==> src/rtl/counter_min_hour.sv <==
// counter_min_hour: minutes/hours stage of the clock datapath.
// Counts minutes 0-59 and hours from the seconds carry, supports a
// level-sensitive parallel load, and pulses carry_day at midnight.
// Build option: define COUNTER_12H_EN for 12-hour mode (hours 1-12 with
// a pm flag, reset to 12:00 AM). Undefined gives 24-hour mode (hours
// 0-23, pm tied low, data_pm unused). The port list is the same either way.
module counter_min_hour (
  input  logic       clock,
  input  logic       reset_min,
  input  logic       carry_sec,
  input  logic       load_min,
  input  logic [5:0] data_min,
  input  logic [4:0] data_hour,
  input  logic       data_pm,
  output logic [5:0] count_min,
  output logic [4:0] count_hour,
  output logic       pm,
  output logic       carry_day
);

  localparam logic [5:0] MIN_LAST  = 6'd59;
`ifdef COUNTER_12H_EN
  localparam logic [4:0] HOUR_RST  = 5'd12;
  localparam logic [4:0] HOUR_LAST = 5'd12;
`else
  localparam logic [4:0] HOUR_RST  = 5'd0;
  localparam logic [4:0] HOUR_LAST = 5'd23;
`endif

  logic       carry_q,  carry_d;
  logic [5:0] min_q,    min_d;
  logic [4:0] hour_q,   hour_d;
  logic       pm_q,     pm_d;
  logic       day_q,    day_d;
  logic       tick;

`ifndef COUNTER_12H_EN
  // The pm input has no meaning in 24-hour mode.
  logic unused_data_pm;
  assign unused_data_pm = data_pm;
`endif

  // A carry held high for several cycles yields exactly one tick.
  assign tick = carry_sec & ~carry_q;

  // Next-state: load beats tick, tick advances minutes and rolls hours.
  always_comb begin
    // NOTE: every variable gets a default first so no path can infer a latch.
    carry_d = carry_sec;
    min_d   = min_q;
    hour_d  = hour_q;
    pm_d    = pm_q;
    day_d   = 1'b0;

    if (load_min) begin
      // Ticks arriving during a load are dropped; carry_q still tracks.
      min_d = (data_min > MIN_LAST) ? MIN_LAST : data_min;
`ifdef COUNTER_12H_EN
      hour_d = (data_hour == 5'd0 || data_hour > HOUR_LAST) ? HOUR_LAST : data_hour;
      pm_d   = data_pm;
`else
      hour_d = (data_hour > HOUR_LAST) ? HOUR_LAST : data_hour;
      pm_d   = 1'b0;
`endif
    end else if (tick) begin
      if (min_q != MIN_LAST) begin
        min_d = min_q + 6'd1;
      end else begin
        min_d = 6'd0;
`ifdef COUNTER_12H_EN
        // 12 wraps to 1; crossing 11 -> 12 flips AM/PM, and PM -> AM is midnight.
        hour_d = (hour_q == HOUR_LAST) ? 5'd1 : hour_q + 5'd1;
        if (hour_q == 5'd11) begin
          pm_d  = ~pm_q;
          day_d = pm_q;
        end
`else
        if (hour_q == HOUR_LAST) begin
          hour_d = 5'd0;
          day_d  = 1'b1;
        end else begin
          hour_d = hour_q + 5'd1;
        end
`endif
      end
    end
  end

  // State register with synchronous reset; carry_q resets high so a carry
  // already asserted at reset release does not count as a rising edge.
  always_ff @(posedge clock) begin
    // NOTE: sequential state uses non-blocking assignments so all registers
    // update together from the values seen before the edge.
    if (reset_min) begin
      carry_q <= 1'b1;
      min_q   <= 6'd0;
      hour_q  <= HOUR_RST;
      pm_q    <= 1'b0;
      day_q   <= 1'b0;
    end else begin
      carry_q <= carry_d;
      min_q   <= min_d;
      hour_q  <= hour_d;
      pm_q    <= pm_d;
      day_q   <= day_d;
    end
  end

  assign count_min  = min_q;
  assign count_hour = hour_q;
  assign pm         = pm_q;
  assign carry_day  = day_q;

endmodule

==> config.mk <==
export PLATFORM = asap7
export DESIGN_NAME = counter_min_hour
export DESIGN_NICKNAME = d
export VERILOG_FILES = /design/src/rtl/counter_min_hour.sv
export SDC_FILE = /design/constraint.sdc
export NUM_CORES = 1
export LEC_CHECK = 0
export BUFFER_PORTS_ARGS = -buffer_cell BUFx2_ASAP7_75t_R
export CAP_MARGIN = 5
export CORE_MARGIN = 1
export CORE_UTILIZATION = 55
export CORNER = TC
export DETAILED_ROUTE_END_ITERATION = 8
export MAX_ROUTING_LAYER = M5
export PLACE_DENSITY = 0.84
export REMOVE_ABC_BUFFERS = 1
export SYNTH_ARGS = -nofsm -noshare
export SYNTH_HDL_FRONTEND = slang
export SYNTH_SLANG_ARGS = --single-unit
==> constraint.sdc <==
# times in ps, capacitances in fF
create_clock -name clock -period 640 [get_ports clock]
set_input_delay 0 -clock clock [delete_from_list [all_inputs] [get_ports clock]]
set_output_delay 0 -clock clock [all_outputs]
set_load 1 [all_outputs]
==> key figures, run 1 <==
Detailed routing
  • WL M2: around 90 microns
  • Routed M4 length: ~25 microns
  • DR WL/cell: approximately 1.5 microns
  • Vias per cell: roughly 6.3
  • Vias: 1,026
  • Residual DRC count: 0
  • Drt initial violations: 37
  • First-pass iteration count of the detailed router: 2
  • M3 Wirelength: 119 microns
  • Detailed Route WL: 248 microns
  • DRT antenna net count: 0

Clocking
  • H-Tree Depth: 1
  • Worst-skew pair later-pin latency: 41 ps
  • Clock Sinks: 13
  • # Post-CTS Setup Buffers: 0
  • CTS root buf: BUFx2
  • Number of buffers created by CTS: 3
  • Longest Clk Path Bufs: 2
  • Post-CTS Resized: 0
  • CTS Hold Bufs: 11
  • Clock-pin transition on the worst setup and hold timing paths: ~25 ps
  • CTS tree: built

Timing
  • Slew headroom: 0.719
  • Worst slew pin tran: about 90 ps
  • Fin. max-slew vios: 0
  • Final setup vio count: 0
  • Clock skew: about 2.4 ps
  • Final period util: 0.431
  • Tmin final: around 280 ps
  • Final Hold Viols: 0
  • Max Clk Rate: 3620 MHz
  • Setup TNS: 0 ps
  • RSZ-0062 raised after global routing: false

Cells and area
  • Filler cells: between 100 and 150
  • N_diodes: 0
  • Post-layout util: 0.768
  • Area delta synth->final: 29.7%
  • Post-Layout Cell Count: ~160
  • Share of layout cells above drive strength 1: 0.485
  • Final net count: 149

Synth
  • Synth warn: 1
  • Area leader, netlist: DFFHQNx1
  • Top cells by area, synth: DFFHQNx1 32%, INVx1 5.6%, OA211x2 5.0%
  • Synthesized flop and latch total: 13
  • Mapped Area: about 12 sq um
  • Dominant synthesized flop cell: DFFHQNx1
  • Async SR Flop Fraction: 0
  • Part of the Yosys area used for sequential elements: 0.323
  • Top-area cell type share of the netlist area: 0.323
  • Cells after synthesis: between 90 and 100
  • Most common cell in the netlist: INVx1
  • Synth Area per Inst: about 0.12 sq um
  • Library cells used by synthesis: 32
  • Synth cell count leaders: 15 x INVx1, 13 x DFFHQNx1

Global route
  • Pin count of the biggest net entering global routing: 16
  • First-pass GRT wire length: 403 microns
  • Grt total ovfl: 0
  • Total GRT Usage: 0.0949
  • Number of global-route vias before repair: ~1,000

Setup path
  • Largest stage delay, worst path: 75 ps
  • Crit-path cells: OR4x1 -> OR4x1 -> NOR2x1 -> AND5x2
  • Worst Setup Path Type: flop to flop
  • Crit end category: flop
  • Bufs and invs on worst path: 0
  • Highest net fanout along the worst path: 9
  • Crit path max-delay cell type: OR4x1
  • Critical Path Most Common Cell: OR4x1
  • Top cell family by delay on the critical path: simple AND/OR/NAND/NOR gates
  • Crit path launch type: flop
  • Critical Path RT: between 600 and 700 ps
  • Worst Path Arrival: a little over 300 ps

Floorplanning
  • Starting density of the core: 0.593
  • Die height: 6.62 microns
  • Die area: between 40 and 50 sq um
  • Core Rows: 16
  • I/O Pins: 29
  • Core area: between 15 and 20 sq um
  • Die X: around 6.6 microns

Power
  • Leak: about 12 nW
  • Worst IR drop on VDD: ~1.3 mV
  • Power Density: ~3600 nW/um^2

Place
  • Inst Count DP: around 150
  • Buffers on Ports: 26
  • DP HPWL: 188 microns
  • RePlAce Congestion: approximately 0.52

Min path
  • Worst hold path class: input port to flop

Job
  • Max Cap Viol: 0

Run status
  • Outcome: finished, final reports clean
[path summary, 6_finish.rpt]
path	depth (start not counted)	slack (ps)	endpoint	start
worst max-delay path	4	364	carry_day	count_min[0]
worst min-delay path	3	0.2	carry_q	carry_sec
worst min register to register	2	80	carry_day	count_hour[4]
worst max register to register	4	364	carry_day	count_min[0]
[layout by cell type (no fill, tap or decap), types with 3 or more instances in the layout]
cell type and n:
DFFHQNx1 13, OR3x1 5, AO21x1 4, NAND2x1 5, INVx1 15, OA21x2 4, BUFx2 41, AND3x1 3
AND2x2 3, OA211x2 5, XNOR2x2 3, OR4x1 5
[per-layer routing]
metal	up-vias	part of all wire	global-route usage
M7	-	0	-
M6	0	0	-
M5	0	0.052	0.0311
M4	21	0.10	0.0275
M3	68	0.48	0.143
M2	530	0.36	0.155
M1	407	-	-
[metrics by stage]
step | hold slack (ps) | area (sq um) | setup slack [ps] | total power [mW]
after floorplan | -4.31 | 11.3 | 376 | 0.0360
final | 0.154 | 15.2 | 364 | 0.0554
after global routing | 0.118 | 15.2 | 359 | 0.0567
after global placement | 21.3 | 14.1 | 366 | 0.0405
after detailed placement | 22.4 | 14.1 | 364 | 0.0407
after CTS | 1.15 | 15.2 | 366 | 0.0551
[sequential cells by signal, indices dropped and copies added (netlist names)]
register,cells
carry_day,1
count_hour,5
carry_q,1
count_min,6
[power by group]
group	leakage, nW	internal (mW)	switching [mW]
sequential	2.94	0.0255	0.00163
combinational	8.67	0.00760	0.00625
clock	0.273	0.00636	0.00812
total	11.9	0.0394	0.0160
[cell families (layout without fill, tap and decap cells)]
logic type                Yosys count  in the layout  synth area share
buffers and inverters              22             58             0.104
and+or+nand+nor                    34             34             0.300
xor gates and xnor gates            4              4            0.0558
AOI/OAI and AO/OA                  22             22             0.213
other                               1              1           0.00372
DFF                                13             13             0.323
[cell type report]
class	instances	area (sq um)	share of cell area
multi-input combinational	60	6.69	0.439
sequential	13	3.79	0.249
timing repair buffer	37	2.70	0.177
tap	32	0.933	0.0612
inverter	17	0.787	0.0517
clock buffer	4	0.292	0.0191
tie	1	0.0437	0.00287
[worst min-delay path, cell delays in order]
cell and delay [ps]:
BUFx2 15, BUFx2 20, OR2x2 23
Note: power is estimated with default switching activity, not from simulation.
==> run 2, diff against run 1 <==
Settings changed: CORE_UTILIZATION 55 to 46, PLACE_DENSITY 0.84 to 0.75.
Clock period 640 ps to 223 ps, I/O delays scaled along.
==> key figures, run 2 (synthesis gave the netlist of run 1 again) <==
Timing
  • Worst slew pin tran: 81.4 ps (was 90.1 ps)
  • Fin. max-slew vios: 0 (unchanged)
  • Setup TNS: -91.4 ps (was 0 ps)
  • Tmin final: 237 ps (was 276 ps)
  • Final Hold Viols: 0 (unchanged)
  • Final period util: 1.06 (was 0.431)
  • RSZ-0062 raised after global routing: true (was false)
  • Setup WS post-layout: -14.1 ps (was 364 ps)
  • Max Clk Rate: 4220 MHz (was 3620 MHz)
  • Slew headroom: 0.746 (was 0.719)
  • Clock skew: 3.02 ps (was 2.42 ps)
  • Final setup vio count: 9 (was 0)

Cells and area
  • Share of layout cells above drive strength 1: 0.541 (was 0.485)
  • Reg area: 3.79 sq um (unchanged)
  • N_diodes: 0 (unchanged)
  • Most common cell after layout, fill and taps aside: BUFx2 (unchanged)
  • Final net count: 163 (was 149)
  • Area delta synth->final: 42.4% (was 29.7%)
  • Max reg flops: 6 (unchanged)
  • Most frequent cells in the layout: 43 x BUFx2, 15 x INVx1, 13 x DFFHQNx1, 9 x BUFx3 (was 41 x BUFx2, 15 x INVx1, 13 x DFFHQNx1)
  • Multi-input logic area: 6.71 sq um (was 6.69 sq um)
  • Post-Layout Cell Count: 182 (was 164)
  • Filler cells: 138 (was 111)

Place
  • DP HPWL: 214 microns (was 188 microns)
  • Buffers on Ports: 26 (unchanged)
  • DP Worst Slack: -18.1 ps (was 364 ps)
  • Inst Count DP: 163 (was 149)
  • RePlAce Congestion: 0.509 (was 0.523)

Clocking
  • Clock-pin transition on the worst setup and hold timing paths: 25 ps (about the same)
  • Clock Sinks: 13 (unchanged)
  • Longest Clk Path Bufs: 2 (unchanged)
  • CTS tree: built (unchanged)
  • CTS root buf: BUFx2 (unchanged)
  • Number of buffers created by CTS: 3 (unchanged)
  • H-Tree Depth: 1 (unchanged)
  • Worst-skew pair later-pin latency: 43 ps (was 41 ps)

Global route
  • Number of global-route vias before repair: 1,135 (was 992)
  • Total GRT Usage: 0.0963 (was 0.0949)
  • First-pass GRT wire length: 475 microns (was 403 microns)
  • Pin count of the biggest net entering global routing: 16 (unchanged)
  • Grt total ovfl: 0 (unchanged)

Power
  • Worst IR drop on VDD: 4.29 mV (was 1.25 mV)
  • Power Density: 9890 nW/um^2 (was 3640 nW/um^2)
  • Leak: 14.5 nW (was 11.9 nW)

Setup path
  • Crit end category: flop (unchanged)
  • Critical Path RT: 254 ps (was 670 ps)
  • Worst R2R Setup Slack: -14 ps (was 364 ps)
  • Worst r2r dst: count_hour[2] (was carry_day)
  • Worst reg2reg path startpoint: count_min[4] (was count_min[0])
  • Highest net fanout along the worst path: 2 (was 9)
  • Worst Setup Path Type: flop to flop (unchanged)
  • Reg2Reg Depth: 5 (was 4)
  • Crit path launch type: flop (unchanged)
  • Worst Path Arrival: 268 ps (was 306 ps)

Floorplanning
  • Die X: 7.05 microns (was 6.62 microns)
  • Starting density of the core: 0.481 (was 0.593)
  • Die area: 49.8 sq um (was 43.9 sq um)
  • Core area: 24.4 sq um (was 19.8 sq um)
  • Die height: 7.05 microns (was 6.62 microns)
  • I/O Pins: 29 (unchanged)
  • Core Rows: 18 (was 16)

Detailed routing
  • DR WL/cell: 1.59 microns (was 1.51 microns)
  • Detailed Route WL: 289 microns (was 248 microns)
  • Vias: 1,108 (was 1,026)
  • Vias per cell: 6.09 (was 6.26)
  • Residual DRC count: 0 (unchanged)
  • DRT antenna net count: 0 (unchanged)
  • First-pass iteration count of the detailed router: 2 (unchanged)
  • Drt initial violations: 30 (was 37)

Job
  • Max Cap Viol: 0 (unchanged)

Min path
  • Hold path depth: 3 (unchanged)
  • Worst hold path class: input port to flop (unchanged)
  • WHS Endpoint: count_min[2] (was carry_q)
  • Worst Hold Launch: data_min[2] (was carry_sec)

Run status
  • Failing checks: negative setup slack
  • Outcome: finished with violations (was finished, final reports clean)
[run 2: layout make-up]
cell class / instances / area share
clock buffer: 4 / 0.0174
inverter: 17 / 0.0470
multi-input combinational: 60 / 0.401
sequential: 13 / 0.226
tap: 36 / 0.0627
tie: 1 / 0.00261
timing repair buffer: 51 / 0.243
[run 2: metal layers]
metal | track usage | vias to the layer above | routed length, microns
M7 | - | - | 0
M6 | - | 0 | 0
M5 | 0.0427 | 0 | 20
M4 | 0.0225 | 22 | 34
M3 | 0.143 | 97 | 136
M2 | 0.154 | 554 | 97
M1 | - | 435 | -
[run 2: worst max-delay path, stage by stage, from the launching register on]
cell and delay (ps):
DFFHQNx1 58, OR4x1 43, BUFx3 22, OR5x1 50
OA211x2 36, AOI211x1 15
[run 2: worst max path at each step]
stage,slack [ps],end,startpoint,cells past startpoint
after global routing,-18,count_hour[2],count_min[4],5
after floorplan,-41,carry_day,count_min[0],4
after global placement,-15,count_hour[0],count_min[4],5
final,-14,count_hour[2],count_min[4],5
after detailed placement,-18,count_hour[2],count_min[1],5
after CTS,-13,count_hour[2],count_min[3],5
[run 2: report_power, final]
part           switching, mW  total [mW]  internal (mW)  leakage, nW
clock network         0.0241      0.0423         0.0182        0.273
registers            0.00355      0.0766         0.0731         2.94
logic                 0.0209      0.0467         0.0258         11.3
[run 2: stage by stage]
stage               power, mW  area [sq um]   util  hold WS (ps)
global route            0.169          16.7  0.686          2.59
global placement        0.121          15.2  0.622          22.3
finish                  0.166          16.7  0.686          2.67
detailed placement      0.121          15.2  0.622          22.7
floorplan               0.103          11.3      -         -4.31
CTS                     0.165          16.7  0.686          2.57
[run 2: timing repair]
action                                  in CTS  in global routing
gates resized for setup                      2                  0
hold buffers                                13                  0
endpoints found under the hold margin        9                  0
setup buffers                                2                  1
endpoints found under the setup margin       9                 10
pin swaps                                   10                  4
cloned                                       0                  0
